## src/rtl/adder_tree_arbiter.sv

```systemverilog
// Round-robin arbiter fronting a shared multi-cycle adder tree.
// Optional WAIT timeout: define ADDER_TREE_ARBITER_TIMEOUT_EN.
module adder_tree_arbiter #(
   parameter int TIMEOUT_CYCLES = 16
) (
   input  logic         clk,
   input  logic         rstn,
   input  logic [3:0]   req,
   input  logic [511:0] req_din,
   output logic [3:0]   gnt,
   output logic [3:0]   rsp_valid,
   output logic [15:0]  rsp_data,
   output logic         rsp_err,
   output logic         busy,
   output logic         tree_start,
   output logic [127:0] tree_din,
   input  logic         tree_done,
   input  logic [15:0]  tree_dout
);

   typedef enum logic [1:0] {
      S_IDLE,
      S_ISSUE,
      S_WAIT,
      S_RESP
   } state_t;

   state_t         state_q;
   logic [1:0]     p_q;
   logic [1:0]     win_q;
   logic [1:0]     win_d;
   logic [1:0]     idx_d;
   logic           found_d;
   logic [127:0]   opnd_q;
   logic [3:0]     gnt_q;
   logic           start_q;
   logic [3:0]     rsp_valid_q;
   logic [15:0]    rsp_data_q;

`ifdef ADDER_TREE_ARBITER_TIMEOUT_EN
   localparam int CW = $clog2(TIMEOUT_CYCLES + 1);
   logic [CW-1:0]  cnt_q;
   logic           rsp_err_q;
   assign rsp_err = rsp_err_q;
`else
   assign rsp_err = 1'b0;
`endif

   assign gnt        = gnt_q;
   assign tree_start = start_q;
   assign tree_din   = opnd_q;
   assign rsp_valid  = rsp_valid_q;
   assign rsp_data   = rsp_data_q;
   assign busy       = (state_q != S_IDLE);

   // Round-robin pick: first requester at or after the pointer
   always_comb begin
      win_d   = p_q;
      idx_d   = '0;
      found_d = 1'b0;
      for (int k = 0; k < 4; k++) begin
         idx_d = p_q + 2'(k);
         if (!found_d && req[idx_d]) begin
            win_d   = idx_d;
            found_d = 1'b1;
         end
      end
   end

   // Transaction FSM with registered outputs
   always_ff @(posedge clk or negedge rstn) begin
      if (!rstn) begin
         state_q     <= S_IDLE;
         p_q         <= '0;
         win_q       <= '0;
         opnd_q      <= '0;
         gnt_q       <= '0;
         start_q     <= 1'b0;
         rsp_valid_q <= '0;
         rsp_data_q  <= '0;
`ifdef ADDER_TREE_ARBITER_TIMEOUT_EN
         cnt_q       <= '0;
         rsp_err_q   <= 1'b0;
`endif
      end else begin
         unique case (state_q)
            S_IDLE: begin
               if (|req) begin
                  win_q   <= win_d;
                  opnd_q  <= req_din[{win_d, 7'd0} +: 128];
                  gnt_q   <= 4'b0001 << win_d;
                  start_q <= 1'b1;
                  state_q <= S_ISSUE;
               end
            end
            S_ISSUE: begin
               gnt_q   <= '0;
               start_q <= 1'b0;
               p_q     <= win_q + 2'd1;
               state_q <= S_WAIT;
`ifdef ADDER_TREE_ARBITER_TIMEOUT_EN
               cnt_q   <= '0;
`endif
            end
            S_WAIT: begin
               if (tree_done) begin
                  rsp_data_q  <= tree_dout;
                  rsp_valid_q <= 4'b0001 << win_q;
                  state_q     <= S_RESP;
               end
`ifdef ADDER_TREE_ARBITER_TIMEOUT_EN
               else if (cnt_q == CW'(TIMEOUT_CYCLES - 1)) begin
                  rsp_data_q  <= '0;
                  rsp_valid_q <= 4'b0001 << win_q;
                  rsp_err_q   <= 1'b1;
                  state_q     <= S_RESP;
               end else begin
                  cnt_q <= cnt_q + CW'(1);
               end
`endif
            end
            S_RESP: begin
               rsp_valid_q <= '0;
               rsp_data_q  <= '0;
`ifdef ADDER_TREE_ARBITER_TIMEOUT_EN
               rsp_err_q   <= 1'b0;
`endif
               state_q     <= S_IDLE;
            end
            default: state_q <= S_IDLE;
         endcase
      end
   end

endmodule
```

## config.mk

```make
export PLATFORM = asap7
export DESIGN_NAME = adder_tree_arbiter
export DESIGN_NICKNAME = d
export VERILOG_FILES = /design/src/rtl/adder_tree_arbiter.sv
export SDC_FILE = /design/constraint.sdc
export NUM_CORES = 1
export LEC_CHECK = 0
export BUFFER_PORTS_ARGS = -buffer_cell BUFx4_ASAP7_75t_R
export CAP_MARGIN = 30
export CORE_MARGIN = 2
export CORE_UTILIZATION = 45
export CORNER = WC
export CTS_CLUSTER_SIZE = 28
export DETAILED_ROUTE_END_ITERATION = 8
export GPL_ROUTABILITY_DRIVEN = 0
export HOLD_SLACK_MARGIN = 6.0
export PLACE_DENSITY = 0.78
export RECOVER_POWER = 25
export SYNTH_ARGS = -nofsm -noshare
export SYNTH_HDL_FRONTEND = slang
export SYNTH_SLANG_ARGS = --single-unit
```

## constraint.sdc

```tcl
# times in ps, capacitances in fF
create_clock -name clk -period 1293 [get_ports clk]
set_input_delay 129.3 -clock clk [delete_from_list [all_inputs] [get_ports clk]]
set_output_delay 129.3 -clock clk [all_outputs]
set_load 10 [all_outputs]
```

## asap7_excerpts/config.mk

```make
# Some lines of asap7/config.mk
# A value set with ?= is a default, which the design's own settings replace.
export DONT_USE_CELLS          = *x1p*_ASAP7* *xp*_ASAP7*
export DONT_USE_CELLS          += SDF* ICG*
export MIN_ROUTING_LAYER       ?= M2
export MIN_CLK_ROUTING_LAYER   ?= M4
export MAX_ROUTING_LAYER       ?= M7
```

## asap7_excerpts/tech.lef

```lef
# Some lines of asap7/lef/asap7_tech_1x_201209.lef
LAYER M1
  TYPE ROUTING ;
  DIRECTION VERTICAL ;
  PITCH 0.036 ;
  WIDTH 0.018 ;
END M1
LAYER M2
  TYPE ROUTING ;
  DIRECTION HORIZONTAL ;
  WIDTH 0.018 ;
  PITCH 0.045 0.036 ;
END M2
LAYER M3
  TYPE ROUTING ;
  DIRECTION VERTICAL ;
  PITCH 0.036 ;
  WIDTH 0.018 ;
END M3
LAYER M4
  TYPE ROUTING ;
  DIRECTION HORIZONTAL ;
  PITCH 0.048 ;
  WIDTH 0.024 ;
END M4
LAYER M5
  TYPE ROUTING ;
  DIRECTION VERTICAL ;
  PITCH 0.048 ;
  WIDTH 0.024 ;
END M5
LAYER M6
  TYPE ROUTING ;
  DIRECTION HORIZONTAL ;
  PITCH 0.064 ;
  WIDTH 0.032 ;
END M6
LAYER M7
  TYPE ROUTING ;
  DIRECTION VERTICAL ;
  PITCH 0.064 ;
  WIDTH 0.032 ;
  TYPE ROUTING ;
  DIRECTION VERTICAL ;
END M7
# Some lines of asap7/lef/asap7sc7p5t_28_R_1x_220121a.lef
SITE asap7sc7p5t
  CLASS CORE ;
  SIZE 0.054 BY 0.270 ;
END asap7sc7p5t
```

## asap7_excerpts/setRC.tcl

```tcl
# Some lines of asap7/setRC.tcl
# Resistance in kohm and capacitance in fF, per um of wire. Final timing uses extracted values instead.
set_layer_rc -layer M2 -resistance 4.62311E-02 -capacitance 1.84542E-01
set_layer_rc -layer M3 -resistance 3.63251E-02 -capacitance 1.53955E-01
set_layer_rc -layer M4 -resistance 2.03083E-02 -capacitance 1.89434E-01
set_layer_rc -layer M5 -resistance 1.93005E-02 -capacitance 1.71593E-01
set_layer_rc -layer M6 -resistance 1.18619E-02 -capacitance 1.76146E-01
set_layer_rc -layer M7 -resistance 1.25311E-02 -capacitance 1.47030E-01
set_wire_rc -signal -resistance 3.23151E-02 -capacitance 1.73323E-01
set_wire_rc -clock -resistance 5.13971E-02 -capacitance 1.44549E-01
```

## asap7_excerpts/cells.lib

```liberty
/* Parts of the Liberty data used for synthesis and timing (excerpt, values as in the source).
   Cells: for some kinds of gate, the type with the most total area after synthesis of run 1. Some
   cells of the worst setup path after layout of run 1 are included. Some of that path's arcs have
   their delay table, with only the index points near the path's slews and loads. Of an arc's
   conditions, only those that set its delay on the path are kept. Units and nominal conditions, the
   same in each file, are given once. Other cells, attributes and tables are omitted. */
/* asap7/lib/NLDM/asap7sc7p5t_AO_RVT_SS_nldm_211120.lib.gz */
library (asap7sc7p5t_AO_RVT_SS_nldm_211120) {
  delay_model : table_lookup;
  capacitive_load_unit (1,ff);
  leakage_power_unit : "1pW";
  time_unit : "1ps";
  voltage_unit : "1V";
  nom_temperature : 100;
  nom_voltage : 0.63;
  operating_conditions (PVT_0P63V_100C) {
    process : 1;
    temperature : 100;
    voltage : 0.63;
  }
  lu_table_template (delay_template_7x7_x1) {
    variable_1 : input_net_transition;
    variable_2 : total_output_net_capacitance;
  }
  cell (AO221x1_ASAP7_75t_R) {
    area : 0.1458;
    leakage_power () {
      value : 1552.65;
    }
    pin (Y) {
      direction : output;
      function : "(A1 * A2) + (B1 * B2) + (C)";
    }
    pin (A1) {
      direction : input;
      capacitance : 0.437155;
    }
    pin (A2) {
      direction : input;
      capacitance : 0.404668;
    }
    pin (B1) {
      direction : input;
      capacitance : 0.483656;
    }
    pin (B2) {
      direction : input;
      capacitance : 0.451061;
    }
    pin (C) {
      direction : input;
      capacitance : 0.447895;
    }
  }
  cell (AO32x1_ASAP7_75t_R) {
    area : 0.11664;
    pin (Y) {
      direction : output;
      function : "(A1 * A2 * A3) + (B1 * B2)";
      timing () {
        related_pin : "A1";
        timing_sense : positive_unate;
        timing_type : combinational;
        when : "(A2 * A3 * B1 * !B2)";
        cell_fall (delay_template_7x7_x1) {
          index_1 ("20, 40, 80");
          index_2 ("1.44, 2.88, 5.76");
          values ( \
            "49.1424, 57.7507, 72.8121", \
            "53.8153, 62.4111, 77.4911", \
            "62.3218, 71.1392, 86.3003" \
          );
        }
      }
    }
    pin (A1) {
      direction : input;
      capacitance : 0.466978;
    }
    pin (A2) {
      direction : input;
      capacitance : 0.382854;
    }
    pin (A3) {
      direction : input;
      capacitance : 0.431154;
    }
    pin (B1) {
      direction : input;
      capacitance : 0.415392;
    }
    pin (B2) {
      direction : input;
      capacitance : 0.373094;
    }
  }
}
/* asap7/lib/NLDM/asap7sc7p5t_INVBUF_RVT_SS_nldm_220122.lib.gz */
library (asap7sc7p5t_INVBUF_RVT_SS_nldm_211120) {
  lu_table_template (delay_template_7x7_x1) {
    variable_1 : input_net_transition;
    variable_2 : total_output_net_capacitance;
  }
  cell (BUFx6f_ASAP7_75t_R) {
    area : 0.1458;
    pin (Y) {
      direction : output;
      function : "A";
      timing () {
        related_pin : "A";
        timing_sense : positive_unate;
        timing_type : combinational;
        cell_rise (delay_template_7x7_x1) {
          index_1 ("160, 320");
          index_2 ("23.04, 46.08");
          values ( \
            "79.146, 104.113", \
            "97.9026, 122.668" \
          );
        }
      }
    }
    pin (A) {
      direction : input;
      capacitance : 1.11924;
    }
  }
  cell (INVx2_ASAP7_75t_R) {
    area : 0.05832;
    pin (Y) {
      direction : output;
      function : "!A";
      timing () {
        related_pin : "A";
        timing_sense : negative_unate;
        timing_type : combinational;
        cell_fall (delay_template_7x7_x1) {
          index_1 ("80, 160, 320");
          index_2 ("1.44, 2.88");
          values ( \
            "23.0666, 31.2309", \
            "31.041, 42.288", \
            "41.5641, 57.5085" \
          );
        }
      }
    }
    pin (A) {
      direction : input;
      capacitance : 1.10936;
    }
  }
}
/* asap7/lib/NLDM/asap7sc7p5t_OA_RVT_SS_nldm_211120.lib.gz */
library (asap7sc7p5t_OA_RVT_SS_nldm_211120) {
  lu_table_template (delay_template_7x7_x1) {
    variable_1 : input_net_transition;
    variable_2 : total_output_net_capacitance;
  }
  cell (OA21x2_ASAP7_75t_R) {
    area : 0.10206;
    pin (Y) {
      direction : output;
      function : "(A1 * B) + (A2 * B)";
      timing () {
        related_pin : "A1";
        timing_sense : positive_unate;
        timing_type : combinational;
        cell_rise (delay_template_7x7_x1) {
          index_1 ("10, 20, 40");
          index_2 ("1.44, 2.88");
          values ( \
            "31.7284, 37.5386", \
            "35.1807, 40.9632", \
            "41.7221, 47.4843" \
          );
        }
      }
    }
    pin (A1) {
      direction : input;
      capacitance : 0.513005;
    }
    pin (A2) {
      direction : input;
      capacitance : 0.542924;
    }
    pin (B) {
      direction : input;
      capacitance : 0.531608;
    }
  }
}
/* asap7/lib/NLDM/asap7sc7p5t_SEQ_RVT_SS_nldm_220123.lib */
library (asap7sc7p5t_SEQ_RVT_SS_nldm_220123) {
  lu_table_template (delay_template_7x7) {
    variable_1 : input_net_transition;
    variable_2 : total_output_net_capacitance;
  }
  cell (DFFASRHQNx1_ASAP7_75t_R) {
    area : 0.37908;
    leakage_power () {
      value : 4004.39;
    }
    pin (QN) {
      direction : output;
      function : "IQN";
      timing () {
        related_pin : "CLK";
        timing_sense : non_unate;
        timing_type : rising_edge;
        cell_rise (delay_template_7x7) {
          index_1 ("10, 20, 40, 80");
          index_2 ("5.76, 11.52, 23.04");
          values ( \
            "121.191, 159.987, 234.236", \
            "124.919, 163.711, 237.961", \
            "131.846, 170.7, 245.036", \
            "142.748, 181.592, 255.913" \
          );
        }
      }
    }
    pin (CLK) {
      direction : input;
      capacitance : 0.433982;
    }
    pin (D) {
      direction : input;
      capacitance : 0.527811;
    }
    pin (RESETN) {
      direction : input;
      capacitance : 0.704025;
    }
    pin (SETN) {
      direction : input;
      capacitance : 1.02641;
    }
    ff (IQN,IQNN) {
      clear : "!SETN";
      clocked_on : "CLK";
      next_state : "!D";
      preset : "!RESETN";
    }
  }
}
/* asap7/lib/NLDM/asap7sc7p5t_SIMPLE_RVT_SS_nldm_211120.lib.gz */
library (asap7sc7p5t_SIMPLE_RVT_SS_nldm_211120) {
  lu_table_template (delay_template_7x7_x1) {
    variable_1 : input_net_transition;
    variable_2 : total_output_net_capacitance;
  }
  cell (AND2x2_ASAP7_75t_R) {
    area : 0.08748;
    leakage_power () {
      value : 2258.46;
    }
    pin (Y) {
      direction : output;
      function : "(A * B)";
      timing () {
        related_pin : "B";
        timing_sense : positive_unate;
        timing_type : combinational;
        cell_rise (delay_template_7x7_x1) {
          index_1 ("20, 40, 80");
          index_2 ("1.44, 2.88");
          values ( \
            "32.8624, 38.5289", \
            "39.1545, 44.7979", \
            "48.3686, 54.1786" \
          );
        }
      }
    }
    pin (A) {
      direction : input;
      capacitance : 0.447496;
    }
    pin (B) {
      direction : input;
      capacitance : 0.490388;
    }
  }
}
```

* The excerpt's cells in the synthesized netlist of run 1 *
cells by type
  library cell      count  area (µm²)
  DFFASRHQNx1       159    60.274
  AND2x2            380    33.242
  AO221x1           129    18.808
  OA21x2            119    12.145
  AO32x1            8      0.933
  BUFx6f            3      0.437
  INVx2             1      0.058
  other types (22)  611    54.106
  total             1,410  180.005

* Worst setup path after layout of run 1, arc by arc *
Loads are pin plus wire capacitance. Wire resistance can move a delay away from a plain table lookup.

start of the path
  kind = register to register
  launch clock arrival = 128.1 ps

arcs
  library cell  timing arc  edges         wire delay to the input (ps)  slew at the input (ps)  output load (fF)  arc delay (ps)
  DFFASRHQNx1   CLK -> QN   rise -> rise  0.0                           24.8                    6.97              133.9
  INVx2         A -> Y      rise -> fall  1.2                           121.4                   2.34              33.1
  AO32x1        A1 -> Y     fall -> fall  0.3                           37.9                    2.70              60.7
  AOI221x1      C -> Y      fall -> rise  0.4                           38.5                    8.27              99.3
  BUFx6f        A -> Y      rise -> rise  0.3                           198.0                   40.23             86.6
  BUFx24        A -> Y      rise -> rise  25.3                          139.2                   46.22             78.0
  AND2x2        B -> Y      rise -> rise  19.9                          78.7                    0.52              44.4
  OA21x2        A1 -> Y     rise -> rise  0.0                           14.5                    0.53              29.6
  AO221x1       A2 -> Y     rise -> rise  0.0                           19.9                    0.99              43.5

at the end point
  arrival time = 784.8 ps
  data required time = 1,386.4 ps
  slack = 601.6 ps

==> results by group, run 1 <==
Floorplan
  • DIE HEIGHT: 24 µm
  • Starting density of the core: 45.8%
  • Die ar.: 576 µm²
  • Rows: 73
  • Core Area: 393 µm²
  • Die Width: 24 µm
  • Number of top-level pins: 690

Power
  • VDD IR max: 1800 µV
  • NetSw: 0.516 mW
  • Leak pwr: 3150 nW
  • Power share of the clock group: 9.2%
  • Sw Ratio: 45.8%
  • Pint: 0.606 mW
  • Pwr per Cell Area: 4390 nW/µm²
  • Sequential share of power: 19.0%
  • Logic pwr share: 71.8%

Timing
  • Setup violators final: 0
  • Final worst setup slack: 602 ps
  • Final Cycle Share: 53.5%
  • RSZ-0062 raised after global routing: false
  • Min Tclk post-route: 691 ps
  • Fmax: 1450 MHz
  • Worst Tran Pin Value: 496 ps
  • Skew final: 9.45 ps
  • Final Max Slew Viols: 137
  • Endpoints failing hold: 0
  • Slew margin rel.: -55.0%
  • Setup TNS: 0 ps

Synth
  • Yosys cell types: 29
  • Gate Count Post-Synth: 1,410
  • Post-synthesis async set-or-reset flop share: 100%
  • Leading area contributor after synthesis: DFFASRHQNx1
  • Avg Inst Size Synth: 0.128 µm²
  • Synth top area share: 33.5%
  • Top cells by area, synth: DFFASRHQNx1, AND2x2, AO221x1
  • Yosys warnings: 1
  • Synth Register Bits: 159
  • Post-synth top flop: DFFASRHQNx1
  • Seq/Total Area, Yosys: 33.5%
  • Synthesized area: 180 µm²

Drt
  • M4 WL: 1.31 mm
  • Pre-antenna DRT Iters: 5
  • Vias post-DR: 16,800
  • DR iter-0 viols: 640
  • M3 WL: 2.79 mm
  • Routed wire length: 6.99 mm
  • Final ANT Viol Nets: 0
  • DRC: 0
  • M2 WL: 1.88 mm
  • Vias per cell: 7.25
  • Top layer in use: M7
  • WL/cell: 3.02 µm

Run status
  • Failing checks: max-slew violations
  • Status: finished, violations left

Finish
  • Design area: 256 µm²
  • Area Overhead vs Synth: 42.2%
  • Most frequent cells in the layout: BUFx4, AND2x2, INVx1, DFFASRHQNx1, TIEHIx1
  • Commonest non-fill, non-tap cell in the layout: BUFx4
  • Final net count: 2,689
  • Antenna fix cells: 0
  • Final core occ: 65.2%
  • Fraction of layout cells with a size suffix above 1: 63.3%

Setup path
  • Buf/Inv on CP: 3
  • Worst Path Class, Setup: flip-flop to flip-flop
  • Cell Chain, Critical Path: INVx2 > AO32x1 > AOI221x1 > BUFx6f > BUFx24 > AND2x2 > OA21x2 > AO221x1
  • R2r setup slk: 602 ps
  • Worst r2r dst: tree_din[60]$_DFFE_PN0P_
  • Max stage delay on crit path: 134 ps
  • WP data arrival: 785 ps
  • Max Fanout on Critical Path: 69
  • CP Capture Type: flip-flop
  • Slowest cell on the critical path: DFFASRHQNx1
  • FF-to-FF path depth: 8
  • Worst reg2reg startpoint: p_q[1]$_DFFE_PN0P_
  • Crit path max-delay family: compound AO/OA/AOI/OAI gates
  • Critical Path Source Type: flip-flop
  • Worst EP required: 1386 ps

Clock network
  • Worst-Skew Late Latency: 130 ps
  • Clock Sinks: 159
  • Root Driver: BUFx4
  • Post-CTS Setup Inserts: 0
  • Clk pin slew, worst setup/hold paths: 28 ps
  • Post-CTS sizing: 0
  • CTS Buf Count: 17
  • CTS tree: built
  • H-tree depth: 4
  • Clk buf depth: 2

Global route
  • GRT Overall Usage: 14.0%
  • First-pass GRT wire length: 9.84 mm
  • Vias in the first global route: 15,400
  • Largest net degree at the start of global routing: 126
  • Total grt overflow: 0

Hold path
  • Tightest Hold Check Type: input pin to flip-flop
  • Hold Path End: rsp_data[15]$_DFFE_PN0P_
  • Min-delay src: tree_dout[15]
  • WHS Path Cells: 2

Placement
  • Place WS: 591 ps
  • DP Area: 250 µm²
  • # port buffers: 688
  • DP Wirelength: 5.61 mm

Job
  • Max cap viols: 0
## cell type report
| class | instances | area (µm²) |
|---|---|---|
| Inverter | 160 | 7.01 |
| Clock inverter | 10 | 0.919 |
| Timing Repair Buffer | 708 | 72.5 |
| Tie cell | 160 | 7.00 |
| Clock buffer | 21 | 4.18 |
| Sequential cell | 159 | 60.3 |
| Multi-Input combinational cell | 948 | 99.9 |
| Tap cell | 146 | 4.26 |
| Fill cell | 2112 | 137 |
## power by group through the flow
stage | combinational [mW] | sequential (mW) | clock [mW]
floorplan | 0.659 | 0.210 | 0
global placement | 0.800 | 0.215 | 0
global route | 0.835 | 0.216 | 0.108
detailed placement | 0.805 | 0.216 | 0
CTS | 0.807 | 0.213 | 0.104
finish | 0.808 | 0.213 | 0.104
## worst reg2reg max path, stage by stage, from the launching register on
cell and delay [ps]:
DFFASRHQNx1 134, INVx2 34, AO32x1 61, AOI221x1 100, BUFx6f 87, BUFx24 103, AND2x2 64, OA21x2 30
AO221x1 43
## metrics by stage
step,hold slack [ps],instances,total power [mW]
after global placement,100,2279,1.02
after CTS,12.4,2310,1.12
after global routing,27.9,2312,1.16
after floorplan,101,1568,0.869
after detailed placement,100,2279,1.02
final,38.1,2312,1.12
## flip-flops by register name, summed over array words and instances (netlist names)
signal      cells
gnt             4
p_q             2
win_q           2
state_q         2
rsp_valid       4
tree_start      1
tree_din      128
rsp_data       16
## routing by layer
layer | up-vias | track usage [%]
M7 | - | 0
M6 | 2 | 0
M5 | 8 | 11.8
M4 | 530 | 10.3
M3 | 1736 | 23.7
M2 | 8460 | 24.8
M1 | 6017 | -
## how the worst max path moves through the flow
stage / from / depth (start not counted) / end
global placement: req[1] / 8 / tree_din[11]$_DFFE_PN0P_
finish: p_q[1]$_DFFE_PN0P_ / 8 / tree_din[60]$_DFFE_PN0P_
CTS: p_q[1]$_DFFE_PN0P_ / 7 / tree_din[93]$_DFFE_PN0P_
detailed placement: req[2] / 8 / tree_din[60]$_DFFE_PN0P_
floorplan: req[2] / 9 / tree_din[8]$_DFFE_PN0P_
global route: p_q[1]$_DFFE_PN0P_ / 7 / tree_din[92]$_DFFE_PN0P_
## synth_stat cells (all sizes together), types with 2 or more instances
| master | number |
|---|---|
| OA21 | 119 |
| OR2 | 15 |
| NOR2 | 2 |
| AO221 | 129 |
| AO21 | 146 |
| OAI21 | 2 |
| AO32 | 8 |
| NAND2 | 6 |
| DFFASRHQN | 159 |
| OA211 | 13 |
| AO22 | 17 |
| XOR2 | 2 |
| AND2 | 480 |
| INV | 160 |
| AOI21 | 2 |
| BUF | 141 |
| AND3 | 2 |
## logic make-up (layout without fill, tap and decap cells)
logic type | count (synthesis) | after routing | share of synthesized area, %
AOI/OAI and AO/OA | 437 | 437 | 27.3
xor gates and xnor gates | 2 | 2 | 0.178
buffers and inverters | 301 | 899 | 11.0
DFF | 159 | 159 | 33.5
other | 2 | 160 | 0.0486
and+or+nand+nor | 509 | 509 | 28.0
## what timing repair did
action,CTS,global route
hold buffers,0,1
hold endpoints to repair,0,12
setup endpoints to repair,0,0
Note: power is estimated with default switching activity, not from simulation.
==> run 2: changes to the inputs <==
--- a/config.mk
+++ b/config.mk
@@ -5,6 +5,7 @@
 export SDC_FILE = /design/constraint.sdc
 export NUM_CORES = 1
 export LEC_CHECK = 0
+export ABC_AREA = 1
 export BUFFER_PORTS_ARGS = -buffer_cell BUFx4_ASAP7_75t_R
 export CAP_MARGIN = 30
 export CORE_MARGIN = 2
==> constraint.sdc (replaced) <==
# times in ps, capacitances in fF
create_clock -name clk -period 623 [get_ports clk]
set_input_delay 62.3 -clock clk [delete_from_list [all_inputs] [get_ports clk]]
set_output_delay 62.3 -clock clk [all_outputs]
set_load 10 [all_outputs]
==> results by group, run 2 <==
Run status
  • Status: finished, violations left
  • Failing checks: max-slew violations

Setup path
  • Max Fanout on Critical Path: 51
  • Slowest cell on the critical path: DFFASRHQNx1
  • Worst EP required: 705 ps
  • Worst Path Class, Setup: flip-flop to flip-flop
  • Cell Chain, Critical Path: BUFx6f > INVx3 > NAND2x1 > NAND2x1 > NAND2x1 > OAI21x1 > AOI21x1 > NAND2x2 > BUFx8 > NAND3x1 > NAND2x1 > AOI21x1 > AOI21x1
  • CP Capture Type: flip-flop
  • Buf/Inv on CP: 3
  • WP data arrival: 694 ps
  • Max stage delay on crit path: 92 ps
  • Crit path max-delay family: simple AND/OR/NAND/NOR gates
  • Critical Path Source Type: flip-flop
  • Cell mode on critical path: NAND2x1

Timing
  • Worst Tran Pin Value: 490 ps
  • Skew final: 9.51 ps
  • Final Cycle Share: 98.2%
  • Min Tclk post-route: 612 ps
  • Endpoints failing hold: 0
  • Final Max Slew Viols: 115
  • Final Hold Slack: 12.6 ps
  • Setup violators final: 0
  • Fmax: 1630 MHz
  • Slew margin rel.: -53.2%

Finish
  • Area Overhead vs Synth: 41.9%
  • Final net count: 3,185
  • Antenna fix cells: 0
  • Final core occ: 65.0%
  • Design area: 314 µm²
  • Fraction of layout cells with a size suffix above 1: 39.7%
  • Commonest non-fill, non-tap cell in the layout: BUFx4
  • Max reg flops: 128
  • Most frequent cells in the layout: BUFx4, OAI21x1, AOI21x1
  • Non-Filler Instances: 2,825

Synth
  • Seq/Total Area, Yosys: 27.2%
  • Gate Count Post-Synth: 1,773
  • Largest family of logic cells by synthesized area: compound AO/OA/AOI/OAI gates
  • Adder-cell share of the synthesized area: 0%
  • Synth top area share: 27.2%
  • Yosys cell types: 32
  • Post-synth top flop: DFFASRHQNx1
  • Xor/xnor share of the synthesized area: 0.290%
  • Most common cell in the netlist: OAI21x1
  • Synth Register Bits: 159
  • Leading area contributor after synthesis: DFFASRHQNx1
  • Synthesized area: 221 µm²
  • Avg Inst Size Synth: 0.125 µm²
  • Leading cell types by count after synthesis: OAI21x1, AOI21x1, INVx1, DFFASRHQNx1, NAND2x1
  • Top cells by area, synth: DFFASRHQNx1, OAI21x1, AOI21x1
  • Post-synthesis async set-or-reset flop share: 100%
  • Simple-Gate Fraction of Synth Area: 26.8%
  • Yosys warnings: 1
  • Compound-gate portion of the synthesized area: 35.6%

Clock network
  • Worst-Skew Late Latency: 119 ps
  • CTS tree: built
  • H-tree depth: 4
  • Clock Sinks: 159
  • Clk buf depth: 2
  • Clk pin slew, worst setup/hold paths: 20 ps
  • Root Driver: BUFx8
  • CTS Buf Count: 17

Global route
  • Vias in the first global route: 19,700
  • Total grt overflow: 0
  • Largest net degree at the start of global routing: 68
  • GRT Overall Usage: 14.4%
  • First-pass GRT wire length: 12.1 mm

Floorplan
  • Number of top-level pins: 690
  • Die Width: 26.2 µm
  • Die ar.: 685 µm²
  • Core Area: 483 µm²
  • DIE HEIGHT: 26.2 µm
  • Starting density of the core: 45.8%
  • Rows: 81

Job
  • Max cap viols: 0

Drt
  • Vias post-DR: 21,400
  • DR iter-0 viols: 394
  • Routed wire length: 8.50 mm
  • WL/cell: 3.01 µm
  • Vias per cell: 7.57
  • Pre-antenna DRT Iters: 4
  • Final ANT Viol Nets: 0
  • DRC: 0

Placement
  • DP Area: 300 µm²
  • Inst Count DP: 2,706
  • DP Wirelength: 6.72 mm
  • # port buffers: 688

Hold path
  • Tightest Hold Check Type: input pin to flip-flop
-- run 2: cell types whose count changed in the layout (fill, tap and decap cells not counted), sizes merged, moves of 128 or more --
cell	delta
AO21	-138
AO221	-129
AND3	+128
OAI21	+266
NOR2	+140
AND2	-475
BUF	+172
AOI21	+261
NAND2	+147
NAND3	+129
-- run 2: tightest hold or removal path, stage by stage --
cell	delay, ps
BUFx4	34
OAI21x1	11
NAND2x1	13
AOI21x1	18
AOI21x1	15
-- run 2: final cells by class --
class	count	area, µm²
clock buffers	21	6.04
tie cells	160	7.00
clock inverters	11	0.977
fillers	2480	169
repair buffers	880	88.6
repair inverters	1	0.0875
inverters	171	7.67
flip-flops and latches	159	60.3
well taps	162	4.72
multi-input cells	1260	139
-- run 2: final timing paths --
kind	startpoint	to	slack [ps]	cells after the start
max in group asynchronous	rstn	tree_din[21]$_DFFE_PN0P_	350	4
worst max register to register	p_q[0]$_DFFE_PN0P_	tree_din[18]$_DFFE_PN0P_	11	13
worst min register to register	rsp_valid[3]$_DFFE_PN0P_	rsp_valid[3]$_DFFE_PN0P_	100	2
worst min-delay path	req_din[502]	tree_din[118]$_DFFE_PN0P_	13	5
min in group asynchronous	rstn	tree_din[115]$_DFFE_PN0P_	118	4
worst max-delay path	p_q[0]$_DFFE_PN0P_	tree_din[18]$_DFFE_PN0P_	11	13
-- run 2: stage by stage --
stage | TNS [ps] | setup slack (ps)
after floorplan | 0 | 65.3
after global placement | 0 | 7.76
after detailed placement | -115 | -9.31
after CTS | -12.9 | -4.54
after global routing | -0.306 | -0.306
final | 0 | 11.4
-- run 2: logic make-up after synthesis --
kind of cell	after synthesis
buf+inv	352
flops	159
other cells	2
compound gates	691
xor+xnor	4
simple gates	565
-- run 2: timing repair --
item                                    CTS  global route
pin swaps                                 0             2
cloned                                    0             2
hold buffers                             62             7
hold endpoints to repair                100             5
setup buffers                             1            15
endpoints found under the setup margin   35           128
-- run 2: routing by layer --
metal / vias to the layer above / share of wire (%) / wire length (µm) / global-route usage [%]
M2: 11300 / 29 / 2460 / 27.5
M7: - / 0.082 / 7 / 0.115
M1: 7556 / - / - / -
M4: 563 / 15 / 1260 / 7.47
M5: 4 / 11 / 955 / 9.02
M6: 2 / 0 / 0 / 0
M3: 1929 / 45 / 3820 / 27.4
Power of run 2 is not shown: default switching activity piles up to over one toggle a cycle in this logic, so the estimate is an artifact.
